### config.mk
export PLATFORM = asap7
export DESIGN_NAME = mips_fetch_unit_flat
export DESIGN_NICKNAME = d
export VERILOG_FILES = /design/src/rtl/mips_pkg.sv /design/src/rtl/mips_fetch_unit_if.sv /design/src/rtl/mips_fetch_buf.sv /design/src/rtl/mips_fetch_unit.sv /design/src/flat_wrapper.sv
export SDC_FILE = /design/constraint.sdc
export NUM_CORES = 1
export LEC_CHECK = 0
export BUFFER_PORTS_ARGS = -buffer_cell BUFx2_ASAP7_75t_R
export CORE_AREA = 1 1 15.2 15.4
export CORNER = TC
export DETAILED_ROUTE_END_ITERATION = 10
export DIE_AREA = 0 0 16.2 16.4
export PLACE_DENSITY = 0.83
export SLEW_MARGIN = 20
export SYNTH_ARGS = -nofsm -noshare
export SYNTH_HDL_FRONTEND = slang
export SYNTH_SLANG_ARGS = --single-unit
### constraint.sdc
# times in ps, capacitances in fF
create_clock -name clk -period 370 [get_ports clk]
set_clock_uncertainty 5 [all_clocks]
set_input_delay 0 -clock clk [delete_from_list [all_inputs] [get_ports clk]]
set_output_delay 0 -clock clk [all_outputs]
set_load 3 [all_outputs]
### src/rtl/mips_pkg.sv
// Shared types and constants for the MIPS instruction-fetch slice.
package mips_pkg;

  localparam int ADDR_W  = 32;
  localparam int INSTR_W = 32;

  localparam logic [ADDR_W-1:0] RESET_PC_DEFAULT = 32'h0000_0000;

  typedef struct packed {
    logic [ADDR_W-1:0]  pc;
    logic [INSTR_W-1:0] instr;
  } fetch_entry_t;

endpackage

### src/rtl/mips_fetch_unit_if.sv
// Fetch-to-decode handshake bundle.
// A transfer happens on every rising edge where out_valid & out_ready are both 1.
// While out_valid=1 and out_ready=0, out_instr/out_pc hold steady and valid never drops.
interface mips_fetch_unit_if;
  import mips_pkg::*;

  logic               out_valid;
  logic               out_ready;
  logic [INSTR_W-1:0] out_instr;
  logic [ADDR_W-1:0]  out_pc;

  modport master (output out_valid, output out_instr, output out_pc, input out_ready);
  modport slave  (input out_valid, input out_instr, input out_pc, output out_ready);
endinterface

### src/rtl/mips_fetch_buf.sv
// Small synchronous FIFO of {pc, instr} fetch entries with push/pop/flush.
module mips_fetch_buf
  import mips_pkg::*;
#(
  parameter int DEPTH = 2
) (
  input  logic                          clk,
  input  logic                          reset,
  input  logic                          push_i,
  input  fetch_entry_t                  push_data_i,
  input  logic                          pop_i,
  input  logic                          flush_i,
  output logic [$clog2(DEPTH+1)-1:0]    count_o,
  output logic                          full_o,
  output fetch_entry_t                  head_o
);
  localparam int PTR_W = $clog2(DEPTH);
  localparam int CNT_W = $clog2(DEPTH+1);

  fetch_entry_t     mem_q [DEPTH];
  logic [PTR_W-1:0] wr_ptr_q, rd_ptr_q;
  logic [CNT_W-1:0] count_q;
  logic             do_push, do_pop;

  assign full_o  = (count_q == CNT_W'(DEPTH));
  assign do_push = push_i & ~full_o;
  assign do_pop  = pop_i & (count_q != '0);
  assign count_o = count_q;
  assign head_o  = mem_q[rd_ptr_q];

  // Pointers wrap naturally since DEPTH is a power of two.
  always_ff @(posedge clk) begin
    if (reset) begin
      for (int i = 0; i < DEPTH; i++) mem_q[i] <= '0;
      wr_ptr_q <= '0;
      rd_ptr_q <= '0;
      count_q  <= '0;
    end else if (flush_i) begin
      wr_ptr_q <= '0;
      rd_ptr_q <= '0;
      count_q  <= '0;
    end else begin
      if (do_push) begin
        mem_q[wr_ptr_q] <= push_data_i;
        wr_ptr_q        <= wr_ptr_q + PTR_W'(1);
      end
      if (do_pop) rd_ptr_q <= rd_ptr_q + PTR_W'(1);
      case ({do_push, do_pop})
        2'b10:   count_q <= count_q + CNT_W'(1);
        2'b01:   count_q <= count_q - CNT_W'(1);
        default: count_q <= count_q;
      endcase
    end
  end
endmodule

### src/rtl/mips_fetch_unit.sv
// Instruction-fetch initiator: PC register, fetch buffer, redirect/flush control.
// Optional macro MIPS_FETCH_ALIGN_CHECK_EN enables the sticky misaligned-redirect flag.
module mips_fetch_unit
  import mips_pkg::*;
#(
  parameter logic [ADDR_W-1:0] RESET_PC  = RESET_PC_DEFAULT,
  parameter int                BUF_DEPTH = 2
) (
  input  logic               clk,
  input  logic               reset,
  input  logic               fetch_en,
  output logic [ADDR_W-1:0]  imem_addr,
  input  logic [INSTR_W-1:0] imem_rdata,
  input  logic               redirect_valid,
  input  logic [ADDR_W-1:0]  redirect_target,
  mips_fetch_unit_if.master  out_if,
  output logic               misalign_err
);
  logic [ADDR_W-1:0]              pc_q, pc_d;
  logic                           push, pop, full, err_q;
  logic [$clog2(BUF_DEPTH+1)-1:0] count;
  fetch_entry_t                   push_entry, head;

`ifdef MIPS_FETCH_ALIGN_CHECK_EN
  logic err_d;

  // Each redirect re-evaluates the flag: misaligned sets it, aligned clears it.
  always_comb begin
    err_d = err_q;
    if (redirect_valid) err_d = |redirect_target[1:0];
  end

  always_ff @(posedge clk) begin
    if (reset) err_q <= 1'b0;
    else       err_q <= err_d;
  end
`else
  assign err_q = 1'b0;
`endif

  assign push       = fetch_en & ~full & ~redirect_valid & ~err_q;
  assign pop        = out_if.out_valid & out_if.out_ready;
  assign push_entry = '{pc: pc_q, instr: imem_rdata};

  always_comb begin
    pc_d = pc_q;
    if (redirect_valid) pc_d = redirect_target & ~ADDR_W'(3);
    else if (push)      pc_d = pc_q + ADDR_W'(4);
  end

  always_ff @(posedge clk) begin
    if (reset) pc_q <= RESET_PC;
    else       pc_q <= pc_d;
  end

  mips_fetch_buf #(.DEPTH(BUF_DEPTH)) u_buf (
    .clk         (clk),
    .reset       (reset),
    .push_i      (push),
    .push_data_i (push_entry),
    .pop_i       (pop),
    .flush_i     (redirect_valid),
    .count_o     (count),
    .full_o      (full),
    .head_o      (head)
  );

  assign imem_addr        = pc_q;
  assign out_if.out_valid = (count != '0);
  assign out_if.out_instr = head.instr;
  assign out_if.out_pc    = head.pc;
  assign misalign_err     = err_q;
endmodule

### src/flat_wrapper.sv
// flat-port wrapper written by rule: the top's interface ports become plain ports
module mips_fetch_unit_flat import mips_pkg::*;
#(
  parameter logic [ADDR_W-1:0] RESET_PC  = RESET_PC_DEFAULT,
  parameter int                BUF_DEPTH = 2
)
  (clk, reset, fetch_en, imem_addr, imem_rdata, redirect_valid, redirect_target, misalign_err, out_if_out_valid, out_if_out_instr, out_if_out_pc, out_if_out_ready);
  mips_fetch_unit_if out_if_i ();
  input  logic clk;
  input  logic reset;
  input  logic fetch_en;
  output logic [ADDR_W-1:0] imem_addr;
  input  logic [INSTR_W-1:0] imem_rdata;
  input  logic redirect_valid;
  input  logic [ADDR_W-1:0] redirect_target;
  output logic misalign_err;
  output wire logic [$bits(out_if_i.out_valid)-1:0] out_if_out_valid;
  output wire logic [$bits(out_if_i.out_instr)-1:0] out_if_out_instr;
  output wire logic [$bits(out_if_i.out_pc)-1:0] out_if_out_pc;
  input wire logic [$bits(out_if_i.out_ready)-1:0] out_if_out_ready;
  assign out_if_out_valid = out_if_i.out_valid;
  assign out_if_out_instr = out_if_i.out_instr;
  assign out_if_out_pc = out_if_i.out_pc;
  assign out_if_i.out_ready = out_if_out_ready;
  mips_fetch_unit #(.RESET_PC(RESET_PC), .BUF_DEPTH(BUF_DEPTH)) u_core (.clk(clk), .reset(reset), .fetch_en(fetch_en), .imem_addr(imem_addr), .imem_rdata(imem_rdata), .redirect_valid(redirect_valid), .redirect_target(redirect_target), .out_if(out_if_i), .misalign_err(misalign_err));
endmodule
==> results by group, run 1 <==
Run status
  – Outcome: finished, final reports clean

Drt
  – ANT nets after route: 0
  – Final wirelength: 2.88 mm
  – Via/cell ratio: 7.00
  – Initial DRT Pass Iterations: 4
  – Via count: 9889
  – Drt wl/cell: between 2 and 2.5 um
  – DR iter-0 viols: 215
  – # DRC: 0

Floorplan
  – Ports: 167
  – Core Rows: 53
  – DIE AREA: ~270 um2
  – Initial core utilization: 0.546
  – Core area: 202 um2
  – Die width: approximately 16 um
  – Vert. Die Dim: approximately 16 um

Finish
  – Fraction of layout cells with a size suffix above 1: 0.507
  – Fin util: 0.734
  – Final instance area: 149 um2
  – Antenna fix cells: 0
  – NumNets Final: ~1400
  – Finished Layout Cells: 1412
  – Area grow syn2layout: 34.4%

Setup path
  – Reg2reg start: u_core.imem_addr[8]
  – FF-to-FF End: u_core.imem_addr[16]
  – Crit end category: primary output
  – Worst Path Required: 365 ps
  – Worst stage delay on the critical path: about 100 ps
  – Slowest cell on crit path: DFFHQNx3
  – R2R depth: 7
  – CP max FO: 52
  – Critical Path, Cell by Cell: BUFx6f > NAND2x1 > OA21x2 > BUFx2
  – Critical path startpoint category: register
  – Critical path arrival: about 350 ps
  – CP Class: register to primary output
  – Reg2reg setup slack: 21 ps

CTS
  – Inserted Clock Buffers: 17
  – Clk slew on worst S/H paths: 17 ps
  – CTS Root Cell: BUFx4
  – Clock Path Buffers: 2
  – CTS tree: done
  – H-tree depth: 4
  – Clock sinks: 159
  – Skew-Pair Late Insertion Delay: 84 ps

STA
  – Worst slew pin tran: 167 ps
  – Final setup viols: 0
  – Setup WS post-layout: ~17 ps
  – Final number of hold-violating endpoints: 0
  – Fin crit share: 0.955
  – Fmax: 2830 MHz
  – Worst slew margin: 0.479
  – RSZ-0062 raised after global routing: false
  – Total negative slack: 0 ps
  – Final Slew Violations: 0
  – Hold_ws: about 2.6 ps
  – Final min period: about 350 ps

Worst hold path
  – Hold Path End: u_core.u_buf.mem_q[0][23]
  – Hold Crit Class: input port to register
  – Hold wc startpoint: imem_rdata[23]
  – Hold path cells: 6

Placement
  – Port Buffers: between 150 and 200
  – GP Congestion: 0.538
  – Placed Instances: 1091
  – DP HPWL: 1.56 mm
  – Post-placement cell area: 122 um2
  – Dpl ws: 44.9 ps

Power and ir drop
  – Maximum VDD drop: 3520 uV
  – Power Density: 8430 nW/um2
  – Pwr Total: ~1.3 mW
  – Leakage: 145 nW

Logic synthesis
  – Mean Syn Cell Area: 0.125 um2
  – Post-Syn Instances: just under 900
  – Primary FF master, synth: DFFHQNx1
  – Most numerous cell in the Yosys netlist: DFFHQNx1
  – Unique masters post-synth: 27
  – Seq cells post-synth: between 150 and 200
  – Synth top area share: 0.419
  – Synth area leaders: DFFHQNx1, OA21x2, BUFx2
  – Cell taking the most area after synthesis: DFFHQNx1
  – Synth async-reset ratio: 0
  – Mapped Area: roughly 110 um2
  – Share of the yosys chip area belonging to registers: 0.419
  – Syn. warnings: 1
  – Synth cell count leaders: DFFHQNx1, INVx1, OA21x2

Global route
  – Tot GR Track Use: 0.123
  – Largest net degree at the start of global routing: 63
  – Total gr overflow: 0
  – Vias in the first global route: 8955
  – First-pass GRT wire length: 4.23 mm

Flow run
  – Max_cap viols: 0
==> cells in the final DEF (no fill, tap or decap), types with 6 or more instances in the layout <==
cell      count
OR4x1        21
XNOR2x2      11
AOI21x1       7
BUFx3        26
BUFx2       450
DFFHQNx1    158
AND3x1       11
OR2x2         7
OR3x1        52
OAI21x1      40
AO21x1       51
AND2x2       13
OA21x2      109
AO32x1       47
BUFx6f        8
BUFx10       17
NAND2x1      74
INVx1       130
OAI22x1      30
NOR2x1        6
==> cells by family (layout without fill, tap and decap cells) <==
logic type / Yosys count / after routing / synth area share
xor gates and xnor gates: 12 / 12 / 0.0175
buffers and inverters: 226 / 645 / 0.117
AOI/OAI and AO/OA: 294 / 294 / 0.290
and+or+nand+nor: 191 / 191 / 0.156
other: 1 / 5 / 0.000395
DFF: 159 / 159 / 0.419
==> worst max-delay path, delay by kind of cell (launching register included) <==
kind,cells,cell delay [ps]
flip-flops,1,102
AO/OA/AOI/OAI,1,27
buffers and inverters,2,72
AND/OR/NAND/NOR,1,33
==> routing by layer <==
layer	up-vias	track usage	wire [um]
M1	3798	-	-
M7	-	0	4
M5	2	0.0329	96
M2	5224	0.255	901
M6	2	0	0
M3	747	0.272	1530
M4	116	0.0341	341
==> cell type report <==
class | instances | area (um2)
Fill cell | 854 | 53.8
Multi-Input combinational cell | 497 | 51.3
Sequential cell | 159 | 46.4
Timing Repair Buffer | 483 | 36.2
Inverter | 131 | 5.74
Clock buffer | 22 | 4.64
Tap cell | 106 | 3.09
Clock inverter | 9 | 1.04
Tie cell | 5 | 0.219
==> how the worst max path moves through the flow <==
| stage | endpoint | slack, ps | cells past startpoint |
|---|---|---|---|
| final | out_if_out_instr[31] | 17 | 4 |
| after CTS | u_core.imem_addr[16] | 27 | 7 |
| after detailed placement | u_core.imem_addr[16] | 45 | 6 |
| after global routing | out_if_out_instr[0] | 9 | 4 |
| after floorplan | u_core.imem_addr[16] | 63 | 7 |
| after global placement | u_core.imem_addr[16] | 48 | 6 |
==> state kept, by name, summed over array words and instances, names as in the netlist, named ones only <==
name	count
u_core.u_buf.mem_q	124
u_core.imem_addr	30
u_core.u_buf.count_o	2
u_core.u_buf.rd_ptr_q	1
u_core.u_buf.wr_ptr_q	1
==> what timing repair did <==
action                                 in CTS  in global routing
resized for setup                           0                  0
hold buffers                              225                 65
endpoints found under the hold margin     100                 25
setup buffers                               0                  0
==> report_power, final <==
group / internal, mW / total, mW / switching (mW)
logic: 0.113 / 0.216 / 0.103
registers: 0.534 / 0.554 / 0.0193
clock network: 0.274 / 0.483 / 0.209
total: 0.921 / 1.25 / 0.332
Note: power is estimated with default switching activity, not from simulation.
==> inputs of run 2 (changes only) <==
--- a/config.mk
+++ b/config.mk
@@ -6,12 +6,14 @@
 export NUM_CORES = 1
 export LEC_CHECK = 0
 export BUFFER_PORTS_ARGS = -buffer_cell BUFx2_ASAP7_75t_R
-export CORE_AREA = 1 1 15.2 15.4
+export CORE_AREA = 1 1 15.8 16
 export CORNER = TC
 export DETAILED_ROUTE_END_ITERATION = 10
-export DIE_AREA = 0 0 16.2 16.4
+export DIE_AREA = 0 0 16.8 17
 export PLACE_DENSITY = 0.83
 export SLEW_MARGIN = 20
 export SYNTH_ARGS = -nofsm -noshare
 export SYNTH_HDL_FRONTEND = slang
+export SYNTH_HIERARCHICAL = 1
+export SYNTH_MINIMUM_KEEP_SIZE = 0
 export SYNTH_SLANG_ARGS = --single-unit
==> results by group, run 2 <==
Run status
  – Outcome: finished, final reports clean (unchanged)

STA
  – Worst slew margin: 0.461 (was 0.479)
  – RSZ-0062 raised after global routing: false (unchanged)
  – Final number of hold-violating endpoints: 0 (unchanged)
  – Fmax: 2710 MHz (was 2830 MHz)
  – Final Slew Violations: 0 (unchanged)
  – Final min period: 369 ps (was 353 ps)
  – Total negative slack: 0 ps (unchanged)
  – Final setup viols: 0 (unchanged)
  – Fin crit share: 0.997 (was 0.955)
  – Worst slew pin tran: 172 ps (was 167 ps)

Finish
  – Most common cell after layout, fill and taps aside: BUFx2 (unchanged)
  – Fraction of layout cells with a size suffix above 1: 0.480 (was 0.507)
  – Largest register FFs: 128 (was 124)
  – Reg area: 47.6 um2 (was 46.4 um2)
  – NumNets Final: 1457 (was 1363)
  – Largest register by flop count: u_core/u_buf/mem_q (was u_core.u_buf.mem_q)
  – Area grow syn2layout: 30.8% (was 34.4%)
  – Finished Layout Cells: 1511 (was 1412)
  – Final instance area: 160 um2 (was 149 um2)
  – Fillers: 954 (was 854)
  – Most frequent cells in the layout: BUFx2, DFFHQNx1, OA21x2 (was BUFx2, DFFHQNx1, INVx1)
  – Antenna fix cells: 0 (unchanged)
  – Multi-input gate area: 62.4 um2 (was 51.3 um2)

Logic synthesis
  – Mean Syn Cell Area: 0.124 um2 (was 0.125 um2)
  – Post-Syn Instances: 990 (was 883)
  – Unique masters post-synth: 32 (was 27)
  – Syn. warnings: 34 (was 1)
  – Synth area leaders: DFFHQNx1, OA21x2, OAI21x1 (was DFFHQNx1, OA21x2, BUFx2)
  – Seq cells post-synth: 163 (was 159)
  – Synth async-reset ratio: 0 (unchanged)
  – Most numerous cell in the Yosys netlist: DFFHQNx1 (unchanged)
  – Synth top area share: 0.389 (was 0.419)
  – Mapped Area: 122 um2 (was 111 um2)
  – Share of the yosys chip area belonging to registers: 0.389 (was 0.419)
  – Synth cell count leaders: DFFHQNx1, OA21x2, INVx1 (was DFFHQNx1, INVx1, OA21x2)
  – Cell taking the most area after synthesis: DFFHQNx1 (unchanged)
  – Primary FF master, synth: DFFHQNx1 (unchanged)

Setup path
  – Crit path buf inv count: 4 (was 2)
  – Critical path startpoint category: register (unchanged)
  – Crit end category: register (was primary output)
  – Worst path depth: 9 (was 4)
  – Family with the most delay on the worst path: buffers and inverters (was flip-flops)
  – Slowest cell on crit path: DFFHQNx1 (was DFFHQNx3)
  – Worst stage delay on the critical path: 69 ps (was 102 ps)
  – Critical path arrival: 434 ps (was 348 ps)
  – Critical Path, Cell by Cell: INVx2 > AND2x2 > INVx1 > AND3x2 > INVx1 > AO211x2 > BUFx24 > OAI21x1 > OA21x2 (was BUFx6f > NAND2x1 > OA21x2 > BUFx2)
  – Critical Path Most Common Cell: INVx1
  – R2R depth: 9 (was 7)
  – Worst Path Required: 435 ps (was 365 ps)
  – CP max FO: 64 (was 52)
  – CP Class: register to register (was register to primary output)

Power and ir drop
  – Leakage: 165 nW (was 145 nW)
  – Pwr Total: 1.24 mW (was 1.25 mW)
  – Power Density: 7730 nW/um2 (was 8430 nW/um2)
  – Maximum VDD drop: 4160 uV (was 3520 uV)

Placement
  – Placed Instances: 1205 (was 1091)
  – DP HPWL: 1.61 mm (was 1.56 mm)
  – Port Buffers: 161 (was 159)
  – GP Congestion: 0.523 (was 0.538)
  – Post-placement cell area: 133 um2 (was 122 um2)

Floorplan
  – DIE AREA: 286 um2 (was 266 um2)
  – Vert. Die Dim: 17 um (was 16.4 um)
  – Die width: 16.8 um (was 16.2 um)
  – Ports: 167 (unchanged)
  – Core area: 219 um2 (was 202 um2)
  – Core Rows: 55 (was 53)
  – Initial core utilization: 0.559 (was 0.546)

Flow run
  – Max_cap viols: 0 (unchanged)

CTS
  – H-tree depth: 4 (unchanged)
  – Clock sinks: 163 (was 159)
  – CTS tree: done (unchanged)
  – Inserted Clock Buffers: 17 (unchanged)
  – Clock Path Buffers: 2 (unchanged)
  – Skew-Pair Late Insertion Delay: 85 ps (was 84 ps)
  – Clk slew on worst S/H paths: 17 ps (about the same)
  – CTS Root Cell: BUFx4 (unchanged)

Global route
  – Largest net degree at the start of global routing: 135 (was 63)
  – First-pass GRT wire length: 4.51 mm (was 4.23 mm)
  – Tot GR Track Use: 0.121 (was 0.123)
  – Total gr overflow: 0 (unchanged)
  – Vias in the first global route: 9613 (was 8955)

Worst hold path
  – Hold path cells: 6 (unchanged)
  – Hold Crit Class: input port to register (unchanged)

Drt
  – DR iter-0 viols: 260 (was 215)
  – # DRC: 0 (unchanged)
  – Final wirelength: 2.88 mm (about the same)
  – M4 routed WL: 310 um (was 341 um)
  – Via/cell ratio: 6.88 (was 7.00)
  – M3 routed WL: 1.46 mm (was 1.53 mm)
  – WL M2: 1.00 mm (was 901 um)
  – Via count: 10400 (was 9889)
  – Initial DRT Pass Iterations: 4 (unchanged)
  – Drt wl/cell: 1.90 um (was 2.04 um)
  – ANT nets after route: 0 (unchanged)
[run 2: worst paths after layout]
kind,from,end,slack [ps]
setup / recovery,u_core/u_buf/count_o[1],u_core/u_buf/mem_q[1][3],1
hold / removal,imem_rdata[8],u_core/u_buf/mem_q[1][8],5
setup reg to reg,u_core/u_buf/count_o[1],u_core/u_buf/mem_q[1][3],1
hold reg to reg,u_core/u_buf/mem_q[1][8],u_core/u_buf/mem_q[1][8],62
[run 2: cell families (layout without fill, tap and decap cells)]
| group | count (synthesis) | after routing | synth area share |
|---|---|---|---|
| other | 1 | 7 | 0.000358 |
| DFF | 163 | 163 | 0.389 |
| AOI/OAI and AO/OA | 318 | 318 | 0.268 |
| buffers and inverters | 187 | 592 | 0.101 |
| and+or+nand+nor | 310 | 310 | 0.227 |
| xor gates and xnor gates | 11 | 11 | 0.0145 |
[run 2: layer usage]
metal / vias to the layer above / GRT usage / share of wire
M1: 4101 / - / -
M2: 5387 / 0.259 / 0.35
M3: 796 / 0.257 / 0.51
M4: 114 / 0.0349 / 0.11
M5: 2 / 0.0336 / 0.035
M6: 2 / 0 / 0
M7: - / 0 / 0
[run 2: area by class of cell]
cell class | count | area share
Inverter | 104 | 0.0286
Sequential cell | 163 | 0.297
Multi-Input combinational cell | 639 | 0.390
Tap cell | 110 | 0.0201
Timing Repair Buffer | 456 | 0.219
Tie cell | 7 | 0.00191
Clock buffer | 20 | 0.0278
Clock inverter | 12 | 0.0156
[run 2: per-stage QoR]
stage	setup WS [ps]	util	hold WS, ps
floorplan	42.0	-	2.32
global placement	19.5	0.606	19.9
detailed placement	13.1	0.606	20.2
CTS	12.8	0.720	-41.7
global route	5.17	0.731	0.238
finish	1.08	0.731	4.72
[run 2: worst min-delay path: stages]
cell and delay, ps:
BUFx2 15, BUFx2 17, BUFx2 17, BUFx2 17, BUFx2 18, OA21x2 23
[run 2: what timing repair did]
action	in CTS	in global routing
resized for setup	0	2
hold endpoints to repair	99	10
hold buffers	248	23
endpoints found under the setup margin	0	34
setup buffers	0	2
[run 2: where the power goes]
part / internal, mW / total, mW / switching [mW]
registers: 0.541 / 0.555 / 0.0138
clock network: 0.274 / 0.503 / 0.229
logic: 0.0949 / 0.179 / 0.0843
total: 0.910 / 1.24 / 0.327
==> inputs of run 3 (changes only) <==
==> constraint.sdc (replaced) <==
# times in ps, capacitances in fF
create_clock -name clk -period 370 [get_ports clk]
set_clock_uncertainty 5 [all_clocks]
set_input_delay 0 -clock clk [delete_from_list [all_inputs] [get_ports clk]]
set_output_delay 0 -clock clk [all_outputs]
set_load 10 [all_outputs]
==> results by group, run 3 (same netlist as run 2, synthesis figures left out) <==
Worst hold path
  – Hold Path End: u_core/imem_addr[17] (was u_core/u_buf/mem_q[1][8])
  – Hold path cells: 7 (was 6)
  – Hold wc startpoint: redirect_target[17] (was imem_rdata[8])
  – Hold Crit Class: input port to register (unchanged)

Power and ir drop
  – Clock share of power: 0.385 (was 0.406)
  – Logic pwr share: 0.168 (was 0.145)
  – Sw Ratio: 0.273 (was 0.264)
  – Power Density: 7930 nW/um2 (was 7730 nW/um2)
  – Leakage: 162 nW (was 165 nW)
  – Maximum VDD drop: 4130 uV (was 4160 uV)
  – Switching Power: 0.339 mW (was 0.327 mW)
  – Sequential share of power: 0.446 (was 0.449)
  – Cell internal pwr: 0.905 mW (was 0.910 mW)

CTS
  – CTS tree: done (unchanged)
  – Clock sinks: 163 (unchanged)
  – Skew-Pair Late Insertion Delay: 84 ps (was 85 ps)
  – H-tree depth: 4 (unchanged)
  – Inserted Clock Buffers: 17 (unchanged)
  – Clock Path Buffers: 2 (unchanged)
  – CTS Root Cell: BUFx4 (unchanged)
  – Clk slew on worst S/H paths: 17 ps (about the same)

Finish
  – NumNets Final: 1440 (was 1457)
  – Fraction of layout cells with a size suffix above 1: 0.474 (was 0.480)
  – Most common cell after layout, fill and taps aside: BUFx2 (unchanged)
  – Largest register by flop count: u_core/u_buf/mem_q (unchanged)
  – Antenna fix cells: 0 (unchanged)
  – Most frequent cells in the layout: BUFx2, DFFHQNx1, OA21x2 (unchanged)
  – Largest register FFs: 128 (unchanged)
  – Area grow syn2layout: 28.3% (was 30.8%)
  – Fillers: 979 (was 954)
  – Fin util: 0.717 (was 0.731)

Global route
  – Vias in the first global route: 9705 (was 9613)
  – Tot GR Track Use: 0.119 (was 0.121)
  – Largest net degree at the start of global routing: 135 (unchanged)
  – First-pass GRT wire length: 4.47 mm (was 4.51 mm)
  – Total gr overflow: 0 (unchanged)

STA
  – Final min period: 369 ps (about the same)
  – Worst slew margin: 0.211 (was 0.461)
  – Worst slew pin tran: 253 ps (was 172 ps)
  – Setup WS post-layout: 0.858 ps (was 1.08 ps)
  – Total negative slack: 0 ps (unchanged)
  – RSZ-0062 raised after global routing: false (unchanged)
  – Fmax: 2710 MHz (about the same)
  – Final number of hold-violating endpoints: 0 (unchanged)
  – Final setup viols: 0 (unchanged)
  – Final Slew Violations: 0 (unchanged)
  – Fin crit share: 0.998 (was 0.997)

Floorplan
  – Core area: 219 um2 (unchanged)
  – Initial core utilization: 0.559 (unchanged)
  – Vert. Die Dim: 17 um (unchanged)
  – Ports: 167 (unchanged)
  – Core Rows: 55 (unchanged)
  – DIE AREA: 286 um2 (unchanged)
  – Die width: 16.8 um (unchanged)

Placement
  – GP Congestion: 0.524 (was 0.523)
  – Dpl ws: 12.3 ps (was 13.1 ps)
  – Port Buffers: 161 (unchanged)
  – DP HPWL: 1.62 mm (was 1.61 mm)

Drt
  – Initial DRT Pass Iterations: 4 (unchanged)
  – DR iter-0 viols: 238 (was 260)
  – # DRC: 0 (unchanged)
  – Drt wl/cell: 1.88 um (was 1.90 um)
  – Final wirelength: 2.81 mm (was 2.88 mm)
  – Via count: 10200 (was 10400)
  – Via/cell ratio: 6.83 (was 6.88)
  – ANT nets after route: 0 (unchanged)

Setup path
  – Critical path arrival: 433 ps (was 434 ps)
  – Critical Path Most Common Cell: INVx2 (was INVx1)
  – Reg2reg setup slack: 0.9 ps (was 1 ps)
  – CP Class: register to register (unchanged)
  – Crit end category: register (unchanged)
  – Worst stage delay on the critical path: 66 ps (was 69 ps)
  – CP max FO: 64 (unchanged)
  – Critical path startpoint category: register (unchanged)
  – Slowest cell on crit path: DFFHQNx1 (unchanged)
  – Critical Path, Cell by Cell: INVx2 > AND2x2 > INVx2 > AND3x2 > INVx1 > AO211x2 > BUFx24 > OAI21x1 > OA21x2 (was INVx2 > AND2x2 > INVx1 > AND3x2 > INVx1 > AO211x2 > BUFx24 > OAI21x1 > OA21x2)
  – FF-to-FF End: u_core/u_buf/mem_q[1][6] (was u_core/u_buf/mem_q[1][3])
  – Worst Path Required: 434 ps (was 435 ps)
  – R2R depth: 9 (unchanged)
  – Reg2reg start: u_core/u_buf/count_o[1] (unchanged)

Run status
  – Outcome: finished, final reports clean (unchanged)

Flow run
  – Max_cap viols: 0 (unchanged)
[run 3: cell count changes in the layout (fill, tap and decap cells not counted), sizes merged]
cell     before  now
INV         110  111
BUF         476  463
CKINVDC       6    1
[run 3: through the flow]
stage,instances,hold WS (ps),power (mW),instance area (um2)
finish,1494,2.71,1.24,157
global route,1494,0.382,1.27,157
CTS,1486,-40.4,1.24,156
detailed placement,1205,20.1,0.733,132
global placement,1205,19.9,0.732,132
floorplan,996,2.32,0.701,123
[run 3: worst max path at each step]
| stage | start | endpoint | slack, ps |
|---|---|---|---|
| 6_report | u_core/u_buf/count_o[1] | u_core/u_buf/mem_q[1][6] | 0.9 |
| 5_1_grt | u_core/u_buf/count_o[1] | u_core/u_buf/mem_q[1][6] | 2 |
| 4_1_cts | u_core/u_buf/count_o[1] | u_core/u_buf/mem_q[1][15] | 13 |
| 3_5_place_dp | u_core/u_buf/count_o[1] | u_core/u_buf/mem_q[1][15] | 12 |
| 3_3_place_gp | u_core/u_buf/count_o[1] | u_core/u_buf/mem_q[1][13] | 18 |
| 2_1_floorplan | u_core/u_buf/count_o[1] | u_core/u_buf/mem_q[1][62] | 41 |
[run 3: worst max-delay path: cells and delay by family (launching register included)]
kind	cells	cell delay, ps
flops	1	66
simple gates	2	66
buf+inv	4	79
compound gates	3	86
[run 3: routing by layer]
metal,track usage,share of wire,vias up,wire (um)
M1,-,-,4067,-
M2,0.250,0.35,5350,980
M3,0.257,0.51,683,1440
M4,0.0359,0.10,111,294
M5,0.0316,0.033,0,94
M6,0,0,0,0
M7,0,0,-,0
[run 3: area by class of cell]
type | instances | area (um2) | area share
Multi-Input combinational cell | 639 | 62.4 | 0.398
Tie cell | 7 | 0.306 | 0.00195
Sequential cell | 163 | 47.6 | 0.303
Clock inverter | 8 | 0.948 | 0.00604
Tap cell | 110 | 3.21 | 0.0204
Inverter | 104 | 4.59 | 0.0293
Timing Repair Buffer | 439 | 33.2 | 0.212
Clock buffer | 24 | 4.69 | 0.0299
[run 3: timing repair]
| action | 4_1_cts | 5_1_grt |
|---|---|---|
| gates resized for setup | 0 | 2 |
| setup buffers | 0 | 2 |
| endpoints found under the hold margin | 100 | 4 |
| hold buffers | 249 | 6 |
| endpoints found under the setup margin | 0 | 69 |
[run 3: power groups by stage]
stage               combinational, mW  clock (mW)  sequential (mW)
floorplan                       0.130           0            0.571
global placement                0.160           0            0.572
global route                    0.216       0.497            0.555
detailed placement              0.160           0            0.572
finish                          0.210       0.480            0.555
CTS                             0.204       0.482            0.555
